$ cat src/rtl/ahb_arb_dec.sv
// AHB arbiter (round-robin, lock, split masking) plus SRAM/default address decoder.
// Define AHB_ARB_FIXED_PRIO_EN to use fixed priority instead of round-robin.
module ahb_arb_dec #(
  parameter int                    NO_OF_MASTERS  = 4,
  parameter int                    ADDR_WIDTH     = 32,
  parameter logic [ADDR_WIDTH-1:0] SRAM_BASE      = '0,
  parameter int                    SRAM_SIZE_LOG2 = 16
) (
  input  logic                             HCLK,
  input  logic                             HRESET,
  input  logic [ADDR_WIDTH-1:0]            HADDR,
  input  logic [1:0]                       HTRANS,
  input  logic                             HREADY,
  input  logic [1:0]                       HRESP,
  input  logic [NO_OF_MASTERS-1:0]         HBUSREQ,
  input  logic [NO_OF_MASTERS-1:0]         HLOCK,
  input  logic [NO_OF_MASTERS-1:0]         HSPLIT,
  output logic [NO_OF_MASTERS-1:0]         HGRANT,
  output logic [$clog2(NO_OF_MASTERS)-1:0] HMASTER,
  output logic                             HMASTLOCK,
  output logic                             HSEL_SRAM,
  output logic                             HSEL_DEFAULT
);

  localparam int          MW = $clog2(NO_OF_MASTERS);
  localparam int unsigned NM = NO_OF_MASTERS;

  logic [NO_OF_MASTERS-1:0] split_mask;
  logic [NO_OF_MASTERS-1:0] split_set;
  logic [NO_OF_MASTERS-1:0] elig;
  logic [MW-1:0]            grant_idx;
  logic [MW-1:0]            next_idx;
  logic                     found;
  logic                     sram_hit;
  logic                     owner_lock;
  logic                     idle_release;
  logic                     lock_hold;
  logic                     rearb;
`ifndef AHB_ARB_FIXED_PRIO_EN
  logic [MW-1:0]            rr_ptr;
  int unsigned              cand;
`endif

  always_comb begin
    sram_hit     = (HADDR[ADDR_WIDTH-1:SRAM_SIZE_LOG2] == SRAM_BASE[ADDR_WIDTH-1:SRAM_SIZE_LOG2]);
    HSEL_SRAM    = !HRESET && sram_hit;
    HSEL_DEFAULT = !HRESET && !sram_hit;
  end

  always_comb begin
    elig     = HBUSREQ & ~split_mask;
    found    = 1'b0;
    next_idx = '0;
`ifdef AHB_ARB_FIXED_PRIO_EN
    for (int unsigned i = 0; i < NM; i++) begin
      if (!found && elig[i[MW-1:0]]) begin
        found    = 1'b1;
        next_idx = i[MW-1:0];
      end
    end
`else
    cand = 0;
    // Scan starts one past the last winner so every requester gets a turn.
    for (int unsigned k = 1; k <= NM; k++) begin
      cand = 32'(rr_ptr) + k;
      if (cand >= NM) cand = cand - NM;
      if (!found && elig[cand[MW-1:0]]) begin
        found    = 1'b1;
        next_idx = cand[MW-1:0];
      end
    end
`endif
  end

  always_comb begin
    owner_lock   = HLOCK[grant_idx];
    // An IDLE owner that has dropped HLOCK gives up the bus without the extra lock cycle.
    idle_release = (HTRANS == 2'b00) && !owner_lock;
    lock_hold    = (HMASTLOCK || owner_lock) && !idle_release;
    rearb        = HREADY && (split_mask[grant_idx] || !lock_hold);
    split_set    = '0;
    if (HRESP == 2'b11 && !HREADY) split_set[HMASTER] = 1'b1;
  end

  always_ff @(posedge HCLK) begin
    if (HRESET) begin
      HGRANT     <= NO_OF_MASTERS'(1);
      grant_idx  <= '0;
      HMASTER    <= '0;
      HMASTLOCK  <= 1'b0;
      split_mask <= '0;
`ifndef AHB_ARB_FIXED_PRIO_EN
      rr_ptr     <= '0;
`endif
    end else begin
      split_mask <= (split_mask | split_set) & ~HSPLIT;
      if (HREADY) begin
        HMASTER   <= grant_idx;
        HMASTLOCK <= owner_lock;
      end
      if (rearb) begin
        if (found) begin
          HGRANT    <= NO_OF_MASTERS'(1) << next_idx;
          grant_idx <= next_idx;
`ifndef AHB_ARB_FIXED_PRIO_EN
          rr_ptr    <= next_idx;
`endif
        end else begin
          HGRANT    <= NO_OF_MASTERS'(1);
          grant_idx <= '0;
        end
      end
    end
  end

endmodule

$ cat config.mk
export PLATFORM = ihp-sg13g2
export DESIGN_NAME = ahb_arb_dec
export DESIGN_NICKNAME = d
export VERILOG_FILES = /design/src/rtl/ahb_arb_dec.sv
export SDC_FILE = /design/constraint.sdc
export NUM_CORES = 1
export LEC_CHECK = 0
export ABC_AREA = 0
export ABC_CLOCK_PERIOD_IN_PS = 2100
export BUFFER_PORTS_ARGS = -buffer_cell sg13g2_buf_4
export CELL_PAD_IN_SITES_DETAIL_PLACEMENT = 1
export CELL_PAD_IN_SITES_GLOBAL_PLACEMENT = 1
export CORE_MARGIN = 20
export CORE_UTILIZATION = 35
export DETAILED_ROUTE_END_ITERATION = 12
export GPL_TIMING_DRIVEN = 0
export PLACE_DENSITY = 0.91
export SETUP_SLACK_MARGIN = 0.5
export SYNTH_ARGS = -nofsm -noshare
export SYNTH_HDL_FRONTEND = slang
export SYNTH_SLANG_ARGS = --single-unit
$ cat constraint.sdc
create_clock -name HCLK -period 2.1 [get_ports HCLK]
set_input_delay 0.42 -clock HCLK [delete_from_list [all_inputs] [get_ports HCLK]]
set_output_delay 0.42 -clock HCLK [all_outputs]
set_load 0.02 [all_outputs]
==> flow_summary.rst, run 1 <==
.. list-table::
   :header-rows: 1

   * - Metric
     - Value
   * - Result of the run
     - finished clean
   * - Number of antenna violations at the first check in global routing
     - 0
   * - Clock Skew
     - 7.40 ps
   * - Antenna Cells
     - 0
   * - Die height
     - 107 µm
   * - Launching point of the worst reg2reg path
     - grant_idx[0]$_SDFFE_PP0P_
   * - Worst setup SP type
     - primary input
   * - Data arrival, critical path
     - roughly 1100 ps
   * - Post-synthesis compound-gate area fraction
     - between 10% and 20%
   * - Startpoint of the worst hold path
     - HGRANT[2]$_SDFFE_PP0P_
   * - Slack of the worst reg-to-reg path
     - roughly 660 ps
   * - Total Routing Usage GR
     - approximately 6%
   * - Maximum Capacitance Violations
     - 0
   * - Simple-gate portion of the synthesized area
     - between 30 and 40%
   * - Boundary Pins
     - 60
   * - Via Count
     - ~900
   * - Global-route wire length before repair
     - about 7000 µm
   * - Pwr per Cell Area
     - roughly 270 nW/µm²
   * - Top library cells by usage in the layout, fill and taps aside
     - sg13g2_buf_4 (42), sg13g2_a21oi_1 (16), sg13g2_dfrbpq_1 (15), sg13g2_tiehi (15), sg13g2_nand2_1 (8)
   * - Netlist Area Pre-Place
     - approximately 1600 µm²
   * - Top-area cell type share of the netlist area
     - 47.3%
   * - Die extent in x
     - about 110 µm
   * - Core outline area
     - around 4000 µm²
   * - Number of tap instances
     - 0
   * - GP Congestion
     - ~0.6
   * - Cells taking the most area after synthesis
     - sg13g2_dfrbpq_1 (47%), sg13g2_a21oi_1 (9.3%), sg13g2_mux4_1 (4.9%)
   * - Via count of the first global-routing pass
     - 993
   * - Req. time, crit path
     - around 1700 ps
   * - 1st-pass router iterations
     - 3
   * - Post-synthesis mux area share
     - 4.91%
   * - Setup repair after global routing missed its margin
     - no
   * - Number of DRC violations after detailed-routing iteration 0
     - 53
   * - Instance count along the most critical hold path
     - 2
   * - Final nets
     - 212
   * - Finish-stage setup viols
     - 0
   * - Number of core rows
     - 16
   * - Worst supply voltage drop on vdd
     - roughly 1700 µV
   * - Capture endpoint of the worst hold path
     - HGRANT[2]$_SDFFE_PP0P_
   * - Grt total ovfl
     - 0
   * - Critical path start-end classification
     - in -> out
   * - Number of gates resized after cts
     - 0
   * - Buffer type at the clock tree root
     - sg13g2_buf_2
   * - Clock tree from TritonCTS
     - built
   * - Maximum number of pins on one net before global-route repair
     - 9
   * - Setup TNS Final
     - 0 ps
   * - Average instance area after synthesis
     - 16.2 µm²
   * - Largest family of logic cells by synthesized area
     - simple AND/OR/NAND/NOR gates
   * - CTS Hold Bufs
     - 0
   * - Worst flop-to-flop path endpoint
     - rr_ptr[0]$_SDFFE_PP0P_
   * - Post-placement cell area
     - about 2300 µm²
   * - XOR/XNOR share of the synthesized area
     - 0%
   * - Detailed Route WL
     - between 4000 and 5000 µm
   * - Number of remaining DRC errors
     - 0
   * - Gate count after technology mapping
     - 96
   * - Count of cell types in the netlist
     - 22
   * - Area of all placed cells without fillers
     - ~2300 µm²
   * - Least-Margin Pin Slew
     - around 280 ps
   * - Area growth from synthesis to layout
     - 50.0%
   * - CTS HTree Levels
     - 2
   * - Pins over their fanout limit
     - 0
   * - Pins Over Slew Limit
     - 0
   * - Routed length per placed instance
     - approximately 28 µm
   * - Share of the yosys chip area belonging to registers
     - 47.3%
   * - Number of nets still failing antenna checks after routing
     - 0
   * - Slew margin rel.
     - 88.7%
   * - Tightest Hold Check Type
     - reg -> reg
   * - Peak fanout along the critical path
     - 2
   * - Initial core utilization
     - roughly two fifths
   * - Post-route minimum period
     - 1510 ps
   * - TritonCTS Buffers
     - 5
   * - Static Leakage
     - about 100 nW
   * - Later-pin clock latency in the skew report
     - about 180 ps
   * - Most area-hungry cell type in the Yosys netlist
     - sg13g2_dfrbpq_1
   * - Number of buffers inserted by post-CTS setup repair
     - 0
   * - HPWL Detailed
     - around 3800 µm
   * - Element type at the critical path end
     - primary output
   * - Register clock-pin slew on the reported worst setup and hold paths
     - about 50 ps
   * - Sinks on the clock net
     - 15
   * - Layout cell share with drive strength beyond 1
     - around a third
   * - Final period utilization
     - between 70% and 80%
   * - Final hold violation count
     - 0
   * - Vias per std cell
     - roughly 5.6
   * - Synthesis Warnings
     - 1
   * - Maximum achievable frequency
     - between 0.6 and 0.7 GHz
   * - #FFs+latches synth
     - 15
   * - Most frequent standard cell in the layout excluding fill and tap cells
     - sg13g2_buf_4
   * - Max clock buf depth
     - 2
   * - Total die area
     - 11400 µm²
   * - Worst reg-to-reg path cell count
     - 6
   * - Count of buffers from port buffering
     - between 40 and 50
## critical path, stage by stage
cell,delay [ps]
sg13g2_buf_4,60
sg13g2_nor4_1,200
sg13g2_nand4_1,200
sg13g2_nor2_1,90
sg13g2_buf_4,120
## area by class of cell
type | instances | area (µm²)
clock buffer | 5 | 45.4
tie | 15 | 109
fill | 292 | 1680
inverter | 3 | 16.3
multi-input combinational | 74 | 757
clock inverter | 1 | 5.44
timing repair buffer | 44 | 624
sequential | 15 | 735
buffer | 3 | 38.1
## Yosys cell counts
master           number
sg13g2_or3_2          1
sg13g2_buf_8          1
sg13g2_or2_1          1
sg13g2_nand4_1        2
sg13g2_tiehi          1
sg13g2_o21ai_1        6
sg13g2_nand2_1        8
sg13g2_or2_2          1
sg13g2_or3_1          1
sg13g2_a21oi_1       16
sg13g2_nand3b_1       6
sg13g2_dfrbpq_1      15
sg13g2_nor2b_1        7
sg13g2_nor4_1         5
sg13g2_and2_1         2
sg13g2_nor2_1         4
sg13g2_nand2b_1       4
sg13g2_nor3_1         7
sg13g2_inv_1          3
sg13g2_buf_1          2
sg13g2_mux4_1         2
sg13g2_nor2b_2        1
## cell families after synthesis
| logic type | count (synthesis) |
|---|---|
| simple gates | 50 |
| compound gates | 22 |
| flops | 15 |
| buf+inv | 6 |
| mux | 2 |
| other cells | 1 |
## power breakdown
part	internal [mW]	total (mW)	switching, mW
sequential	0.401	0.410	0.00920
combinational	0.0666	0.113	0.0460
clock	0.0485	0.113	0.0642
total	0.516	0.636	0.119
## metrics by stage
| step | hold slack [ps] | setup WS, ps | utilization (%) | std cells | power (mW) |
|---|---|---|---|---|---|
| finish | 301 | 589 | 58.2 | 160 | 0.636 |
| global route | 320 | 528 | 58.2 | 160 | 0.665 |
| CTS | 305 | 605 | 58.2 | 160 | 0.638 |
| detailed placement | 289 | 494 | 56.9 | 154 | 0.527 |
| global placement | 288 | 677 | 56.5 | 152 | 0.520 |
| floorplan | 273 | 794 | - | 110 | 0.467 |
## worst max path at each step
stage,startpoint,to,cells past startpoint
6_report,HADDR[29],HSEL_SRAM,5
5_1_grt,HADDR[28],HSEL_SRAM,5
4_1_cts,HADDR[29],HSEL_SRAM,5
3_5_place_dp,HLOCK[2],rr_ptr[0]$_SDFFE_PP0P_,8
3_3_place_gp,HADDR[27],HSEL_SRAM,5
2_1_floorplan,HADDR[29],HSEL_SRAM,3
## layer usage
metal   vias to the layer above  wire (µm)  global-route usage, %
Metal1                      472          -                      -
Metal2                      424       2560                   17.1
Metal3                        7       1860                   8.46
Metal4                        0         51                      0
Metal5                        -          0                      0
## sequential cells by signal, indices dropped and copies added (netlist names)
signal and flops:
split_mask 4, grant_idx 2, HGRANT 4, HMASTLOCK 1
HMASTER 2, rr_ptr 2
(Power assumes the default switching activity.)
==> inputs of run 2 (changes only) <==
--- a/config.mk
+++ b/config.mk
@@ -6,15 +6,15 @@
 export NUM_CORES = 1
 export LEC_CHECK = 0
 export ABC_AREA = 0
-export ABC_CLOCK_PERIOD_IN_PS = 2100
+export ABC_CLOCK_PERIOD_IN_PS = 1400
 export BUFFER_PORTS_ARGS = -buffer_cell sg13g2_buf_4
 export CELL_PAD_IN_SITES_DETAIL_PLACEMENT = 1
 export CELL_PAD_IN_SITES_GLOBAL_PLACEMENT = 1
 export CORE_MARGIN = 20
-export CORE_UTILIZATION = 35
+export CORE_UTILIZATION = 32
 export DETAILED_ROUTE_END_ITERATION = 12
 export GPL_TIMING_DRIVEN = 0
-export PLACE_DENSITY = 0.91
+export PLACE_DENSITY = 0.85
 export SETUP_SLACK_MARGIN = 0.5
 export SYNTH_ARGS = -nofsm -noshare
 export SYNTH_HDL_FRONTEND = slang
==> constraint.sdc (replaced) <==
create_clock -name HCLK -period 1.4 [get_ports HCLK]
set_input_delay 0.28 -clock HCLK [delete_from_list [all_inputs] [get_ports HCLK]]
set_output_delay 0.28 -clock HCLK [all_outputs]
set_load 0.02 [all_outputs]
==> flow_summary.rst, run 2 (synthesized netlist as in run 1, its figures left out) <==
.. list-table::
   :header-rows: 1

   * - Metric
     - Value
   * - Via Count
     - 910 (was 903)
   * - Capture endpoint of the worst hold path
     - split_mask[1]$_SDFF_PP0_ (was HGRANT[2]$_SDFFE_PP0P_)
   * - Number of nets still failing antenna checks after routing
     - 0 (unchanged)
   * - Max clock buf depth
     - 2 (unchanged)
   * - Worst supply voltage drop on vdd
     - 2080 µV (was 1720 µV)
   * - Slowest stage cell on the critical path
     - sg13g2_mux4_1 (was sg13g2_nor4_1)
   * - CTS Hold Bufs
     - 0 (unchanged)
   * - Slack of the worst reg-to-reg path
     - 220 ps (was 660 ps)
   * - Final design utilization
     - 56.8% (was 58.2%)
   * - Setup repair after global routing missed its margin
     - yes (was no)
   * - Pins over their fanout limit
     - 0 (unchanged)
   * - Register clock-pin slew on the reported worst setup and hold paths
     - 60 ps (was 50 ps)
   * - Number of tap instances
     - 0 (unchanged)
   * - Antenna Cells
     - 0 (unchanged)
   * - Layout cell share with drive strength beyond 1
     - 39.9% (was 31.9%)
   * - Final hold violation count
     - 0 (unchanged)
   * - Total die area
     - 12000 µm² (was 11400 µm²)
   * - Setup TNS Final
     - 0 ps (unchanged)
   * - Clock tree from TritonCTS
     - built (unchanged)
   * - Vias per std cell
     - 5.42 (was 5.64)
   * - Result of the run
     - finished clean (unchanged)
   * - Maximum Capacitance Violations
     - 0 (unchanged)
   * - Metal2 Routed Length
     - 2670 µm (was 2560 µm)
   * - Via count of the first global-routing pass
     - 1017 (was 993)
   * - Peak fanout along the critical path
     - 8 (was 2)
   * - HPWL Detailed
     - 3740 µm (was 3830 µm)
   * - Logic depth of the worst setup path including buffers
     - 7 (was 5)
   * - GP Congestion
     - 0.590 (was 0.603)
   * - Top library cells by usage in the layout, fill and taps aside
     - sg13g2_buf_4 (43), sg13g2_tiehi (15), sg13g2_a21oi_1 (14) (was sg13g2_buf_4 (42), sg13g2_a21oi_1 (16), sg13g2_dfrbpq_1 (15), sg13g2_tiehi (15), sg13g2_nand2_1 (8))
   * - Number of core rows
     - 17 (was 16)
   * - Die height
     - 110 µm (was 107 µm)
   * - 1st-pass router iterations
     - 4 (was 3)
   * - Final period utilization
     - around 85%
   * - Slew margin rel.
     - 90.6% (was 88.7%)
   * - Filler Cells Inserted
     - 306 (was 292)
   * - Number of antenna violations at the first check in global routing
     - 0 (unchanged)
   * - Worst path bufs/invs
     - 2 (unchanged)
   * - Post-placement cell area
     - 2280 µm² (about the same)
   * - Metal4 Routed Length
     - 46 µm (was 51 µm)
   * - Startpoint of the worst hold path
     - HSPLIT[1] (was HGRANT[2]$_SDFFE_PP0P_)
   * - Grt total ovfl
     - 0 (unchanged)
   * - Finish-stage setup viols
     - 0 (unchanged)
   * - Total design power
     - 1.01 mW (was 0.636 mW)
   * - Worst reg-to-reg path cell count
     - 7 (was 6)
   * - Area of all placed cells without fillers
     - 2520 µm² (was 2330 µm²)
   * - Sinks on the clock net
     - 15 (unchanged)
   * - Buffer type at the clock tree root
     - sg13g2_buf_2 (unchanged)
   * - Later-pin clock latency in the skew report
     - 190 ps (was 180 ps)
   * - Die extent in x
     - 110 µm (was 107 µm)
   * - Worst setup SP type
     - register (was primary input)
   * - Launching point of the worst reg2reg path
     - grant_idx[0]$_SDFFE_PP0P_ (unchanged)
   * - Number of DRC violations after detailed-routing iteration 0
     - 87 (was 53)
   * - Maximum achievable frequency
     - ~0.84 GHz
   * - Delay-heaviest family, CP
     - multiplexers (was simple AND/OR/NAND/NOR gates)
   * - Routed length per placed instance
     - 28.0 µm (about the same)
   * - Final nets
     - 218 (was 212)
   * - Count of buffers from port buffering
     - 42 (unchanged)
   * - Core outline area
     - 4440 µm² (was 4010 µm²)
   * - Static Leakage
     - 121 nW (was 101 nW)
   * - Total Routing Usage GR
     - 5.74% (was 6.11%)
   * - Req. time, crit path
     - 1460 ps (was 1680 ps)
   * - Area growth from synthesis to layout
     - 62.5% (was 50.0%)
   * - Pwr per Cell Area
     - 401 nW/µm² (was 273 nW/µm²)
   * - Delay of the slowest cell on the worst path
     - 240 ps (was 200 ps)
   * - Detailed Route WL
     - 4710 µm (was 4470 µm)
   * - Critical path start-end classification
     - reg -> reg (was in -> out)
   * - Global-route wire length before repair
     - 7280 µm (was 7080 µm)
   * - CTS HTree Levels
     - 2 (unchanged)
   * - Most frequent standard cell in the layout excluding fill and tap cells
     - sg13g2_buf_4 (unchanged)
   * - Element type at the critical path end
     - register (was primary output)
   * - Cells along the critical path
     - mux4_1 -> nor2b_1 -> o21ai_1 -> buf_8 -> buf_16 -> nand3b_1 -> a21oi_1 (was buf_4 -> nor4_1 -> nand4_1 -> nor2_1 -> buf_4)
   * - Data arrival, critical path
     - 1240 ps (was 1090 ps)
   * - Least-Margin Pin Slew
     - 235 ps (was 284 ps)
   * - Maximum number of pins on one net before global-route repair
     - 9 (unchanged)
   * - Number of remaining DRC errors
     - 0 (unchanged)
   * - Initial core utilization
     - 35.0% (was 38.8%)
   * - Worst flop-to-flop path endpoint
     - HGRANT[1]$_SDFFE_PP0P_ (was rr_ptr[0]$_SDFFE_PP0P_)
   * - Biggest registers after layout
     - HGRANT x4, split_mask x4 (unchanged)
   * - Boundary Pins
     - 60 (unchanged)
   * - Instance count along the most critical hold path
     - 2 (unchanged)
   * - Highest metal used
     - Metal4 (unchanged)
   * - Tightest Hold Check Type
     - in -> reg (was reg -> reg)
   * - Post-route minimum period
     - approximately 1200 ps
   * - TritonCTS Buffers
     - 5 (unchanged)
   * - Hold slack
     - 214 ps (was 301 ps)
   * - Clock Skew
     - 9.74 ps (was 7.40 ps)
   * - Pins Over Slew Limit
     - 0 (unchanged)
   * - Amount of wire on Metal3 after detailed routing
     - 1990 µm (was 1860 µm)
## run 2: changes by cell type in the layout (fill, tap and decap cells not counted), sizes merged
| cell | previous run | this run |
|---|---|---|
| buf | 52 | 60 |
## run 2: layout make-up
type	instances	area (µm²)	area share, %
flip-flops and latches	15	738	29.3
repair buffers	50	733	29.0
clock buffers	7	59.9	2.37
multi-input cells	74	822	32.6
plain buffers	3	39.9	1.58
inverters	3	16.3	0.647
tie cells	15	109	4.31
clock inverters	1	5.44	0.216
## run 2: worst max-delay path by stage
stage                                   start                        end  slack, ps
floorplan                            HLOCK[2]  grant_idx[0]$_SDFFE_PP0P_        330
global placement                     HLOCK[2]  grant_idx[0]$_SDFFE_PP0P_        150
detailed placement                   HLOCK[2]  grant_idx[0]$_SDFFE_PP0P_        -20
CTS                 grant_idx[0]$_SDFFE_PP0P_     HGRANT[1]$_SDFFE_PP0P_        250
global route        grant_idx[0]$_SDFFE_PP0P_  grant_idx[0]$_SDFFE_PP0P_        140
finish              grant_idx[0]$_SDFFE_PP0P_     HGRANT[1]$_SDFFE_PP0P_        220
## run 2: what timing repair did
item                                    CTS  global route
pin swaps                                11             8
setup buffers                             6             0
resized for setup                        15             1
cloned                                    0             0
endpoints found under the setup margin   10            11
## run 2: where the power goes
group	switching (mW)	internal [mW]	total (mW)
clock	0.107	0.0887	0.196
combinational	0.0793	0.123	0.202
sequential	0.0130	0.602	0.615
## run 2: per-stage QoR
stage | setup slack, ps | instances
finish | 215 | 168
detailed placement | -23.7 | 154
CTS | 252 | 168
global placement | 146 | 152
floorplan | 335 | 110
global route | 139 | 168
## run 2: per-layer routing
| metal | global-route usage (%) | vias to the layer above |
|---|---|---|
| Metal5 | 0 | - |
| Metal2 | 15.8 | 419 |
| Metal3 | 8.13 | 8 |
| Metal1 | - | 483 |
| Metal4 | 0 | 0 |
==> inputs of run 3 (changes only) <==
--- a/config.mk
+++ b/config.mk
@@ -6,7 +6,7 @@
 export NUM_CORES = 1
 export LEC_CHECK = 0
 export ABC_AREA = 0
-export ABC_CLOCK_PERIOD_IN_PS = 1400
+export ABC_CLOCK_PERIOD_IN_PS = 1200
 export BUFFER_PORTS_ARGS = -buffer_cell sg13g2_buf_4
 export CELL_PAD_IN_SITES_DETAIL_PLACEMENT = 1
 export CELL_PAD_IN_SITES_GLOBAL_PLACEMENT = 1
==> constraint.sdc (replaced) <==
create_clock -name HCLK -period 1.2 [get_ports HCLK]
set_input_delay 0.24 -clock HCLK [delete_from_list [all_inputs] [get_ports HCLK]]
set_output_delay 0.24 -clock HCLK [all_outputs]
set_load 0.02 [all_outputs]
==> flow_summary.rst, run 3 (synthesized netlist as in run 1, its figures left out) <==
.. list-table::
   :header-rows: 1

   * - Metric
     - Value
   * - Result of the run
     - finished clean (unchanged)
   * - Routed length per placed instance
     - 26.5 µm (was 28.0 µm)
   * - Finish-stage setup viols
     - 0 (unchanged)
   * - Vias per std cell
     - 5.39 (was 5.42)
   * - Data arrival, critical path
     - 1250 ps (was 1240 ps)
   * - Most frequent standard cell in the layout excluding fill and tap cells
     - sg13g2_buf_4 (unchanged)
   * - Most used cell along the critical path
     - sg13g2_buf_8
   * - Final period utilization
     - 98.9% (was 84.6%)
   * - Worst setup SP type
     - register (unchanged)
   * - Grt total ovfl
     - 0 (unchanged)
   * - Setup TNS Final
     - 0 ps (unchanged)
   * - Pwr per Cell Area
     - 450 nW/µm² (was 401 nW/µm²)
   * - Buffer type at the clock tree root
     - sg13g2_buf_2 (unchanged)
   * - Global-route wire length before repair
     - 7130 µm (was 7280 µm)
   * - Slew margin rel.
     - 92.1% (was 90.6%)
   * - Number of remaining DRC errors
     - 0 (unchanged)
   * - Maximum achievable frequency
     - 0.843 GHz (was 0.844 GHz)
   * - Least-Margin Pin Slew
     - 198 ps (was 235 ps)
   * - Critical path start-end classification
     - reg -> reg (unchanged)
   * - Final Instance Count excl. Fillers
     - 175 (was 168)
   * - Total die area
     - 12000 µm² (unchanged)
   * - Boundary Pins
     - 60 (unchanged)
   * - Delay-heaviest family, CP
     - multiplexers (unchanged)
   * - Top library cells by usage in the layout, fill and taps aside
     - sg13g2_buf_4 (36), sg13g2_tiehi (15), sg13g2_a21oi_1 (13) (was sg13g2_buf_4 (43), sg13g2_tiehi (15), sg13g2_a21oi_1 (14))
   * - 1st-pass router iterations
     - 4 (unchanged)
   * - Number of antenna violations at the first check in global routing
     - 0 (unchanged)
   * - Multi-input gate area in the final layout
     - 836 µm² (was 822 µm²)
   * - Startpoint of the worst hold path
     - HSPLIT[3] (was HSPLIT[1])
   * - Register clock-pin slew on the reported worst setup and hold paths
     - 50 ps (was 60 ps)
   * - Req. time, crit path
     - 1260 ps (was 1460 ps)
   * - Delay of the slowest cell on the worst path
     - 250 ps (was 240 ps)
   * - Slack of the worst reg-to-reg path
     - 10 ps (was 220 ps)
   * - Cells along the critical path
     - mux4_1 -> nor2b_1 -> o21ai_1 -> buf_8 -> buf_8 -> nand3b_1 -> a21oi_1 (was mux4_1 -> nor2b_1 -> o21ai_1 -> buf_8 -> buf_16 -> nand3b_1 -> a21oi_1)
   * - Number of nets still failing antenna checks after routing
     - 0 (unchanged)
   * - Die extent in x
     - 110 µm (unchanged)
   * - Area growth from synthesis to layout
     - 73.1% (was 62.5%)
   * - Via count of the first global-routing pass
     - 1045 (was 1017)
   * - Via Count
     - 943 (was 910)
   * - CTS HTree Levels
     - 2 (unchanged)
   * - Number of cells after detailed placement
     - 154 (unchanged)
   * - TritonCTS Buffers
     - 5 (unchanged)
   * - Launching point of the worst reg2reg path
     - grant_idx[0]$_SDFFE_PP0P_ (unchanged)
   * - Pins Over Slew Limit
     - 0 (unchanged)
   * - Clock tree from TritonCTS
     - built (unchanged)
   * - Pins over their fanout limit
     - 0 (unchanged)
   * - Later-pin clock latency in the skew report
     - 190 ps (about the same)
   * - Maximum number of pins on one net before global-route repair
     - 9 (unchanged)
   * - Post-route minimum period
     - 1190 ps (was 1180 ps)
   * - HPWL Detailed
     - 3510 µm (was 3740 µm)
   * - Core outline area
     - 4440 µm² (unchanged)
   * - Worst reg-to-reg path cell count
     - 7 (unchanged)
   * - Element type at the critical path end
     - register (unchanged)
   * - Peak fanout along the critical path
     - 3 (was 8)
   * - CTS Hold Bufs
     - 0 (unchanged)
   * - Slowest stage cell on the critical path
     - sg13g2_mux4_1 (unchanged)
   * - Final hold violation count
     - 0 (unchanged)
   * - Instance count along the most critical hold path
     - 2 (unchanged)
   * - Worst path bufs/invs
     - 2 (unchanged)
   * - Layout cell share with drive strength beyond 1
     - 42.3% (was 39.9%)
   * - Setup repair after global routing missed its margin
     - yes (unchanged)
   * - Worst supply voltage drop on vdd
     - 1710 µV (was 2080 µV)
   * - Static Leakage
     - 114 nW (was 121 nW)
   * - Number of tap instances
     - 0 (unchanged)
   * - Biggest registers after layout
     - HGRANT x4, split_mask x4 (unchanged)
   * - Area of all placed cells without fillers
     - 2690 µm² (was 2520 µm²)
   * - Sinks on the clock net
     - 15 (unchanged)
   * - Number of core rows
     - 17 (unchanged)
   * - Area taken by flip-flops and latches
     - 744 µm² (was 738 µm²)
   * - Die height
     - 110 µm (unchanged)
   * - Final nets
     - 225 (was 218)
   * - Max clock buf depth
     - 2 (unchanged)
   * - Capture endpoint of the worst hold path
     - split_mask[3]$_SDFF_PP0_ (was split_mask[1]$_SDFF_PP0_)
   * - Filler Cells Inserted
     - 289 (was 306)
   * - Tightest Hold Check Type
     - in -> reg (unchanged)
   * - Detailed Route WL
     - 4640 µm (was 4710 µm)
   * - Initial core utilization
     - 35.0% (unchanged)
   * - Post-placement cell area
     - 2280 µm² (unchanged)
   * - Clock Skew
     - 6.87 ps (was 9.74 ps)
   * - Number of DRC violations after detailed-routing iteration 0
     - 55 (was 87)
   * - Count of buffers from port buffering
     - 42 (unchanged)
   * - Total Routing Usage GR
     - 5.44% (was 5.74%)
   * - Start point of the critical path
     - grant_idx[0]$_SDFFE_PP0P_ (unchanged)
   * - Worst flop-to-flop path endpoint
     - HGRANT[3]$_SDFFE_PP0P_ (was HGRANT[1]$_SDFFE_PP0P_)
   * - GP Congestion
     - 0.583 (was 0.590)
   * - Maximum Capacitance Violations
     - 0 (unchanged)
   * - Antenna Cells
     - 0 (unchanged)
run 3: timing repair:
action,in CTS,in global routing
setup buffers,8,5
pin swaps,8,9
setup endpoints to repair,22,22
gates resized for setup,21,11
run 3: cell type report:
cell class	instances	share of cell area (%)
Multi-Input combinational cell	74	31.1
Sequential cell	15	27.7
Tie cell	15	4.05
Buffer	3	1.48
Inverter	3	0.607
Timing Repair Buffer	57	32.7
Clock buffer	7	2.23
Clock inverter	1	0.202
run 3: metrics by stage:
step / worst slack [ps] / utilization, % / power [mW] / hold WS, ps
CTS: 48.6 / 57.9 / 1.18 / 177
detailed placement: -191 / 51.4 / 0.920 / 298
floorplan: 170 / - / 0.819 / 273
global route: -30.6 / 60.5 / 1.26 / 162
global placement: -8.49 / 51.1 / 0.911 / 294
finish: 13.5 / 60.5 / 1.21 / 182
run 3: how the worst max path moves through the flow:
| stage | end | slack, ps | cells after the start |
|---|---|---|---|
| 2_1_floorplan | HGRANT[1]$_SDFFE_PP0P_ | 170 | 6 |
| 3_3_place_gp | grant_idx[0]$_SDFFE_PP0P_ | -8 | 7 |
| 3_5_place_dp | grant_idx[0]$_SDFFE_PP0P_ | -190 | 8 |
| 4_1_cts | grant_idx[0]$_SDFFE_PP0P_ | 50 | 7 |
| 5_1_grt | HGRANT[3]$_SDFFE_PP0P_ | -30 | 7 |
| 6_report | HGRANT[3]$_SDFFE_PP0P_ | 10 | 7 |
run 3: where the power goes:
part / internal (mW) / switching (mW)
Combinational: 0.167 / 0.0936
Sequential: 0.705 / 0.0168
Clock: 0.103 / 0.124
Total: 0.976 / 0.234
run 3: routing by layer:
metal | wire length, µm | vias up | GRT usage [%] | part of all wire (%)
Metal1 | - | 495 | - | -
Metal2 | 2530 | 436 | 14.0 | 54
Metal4 | 52 | 0 | 0 | 1.1
Metal3 | 2060 | 12 | 8.48 | 44
Metal5 | 0 | - | 0 | 0
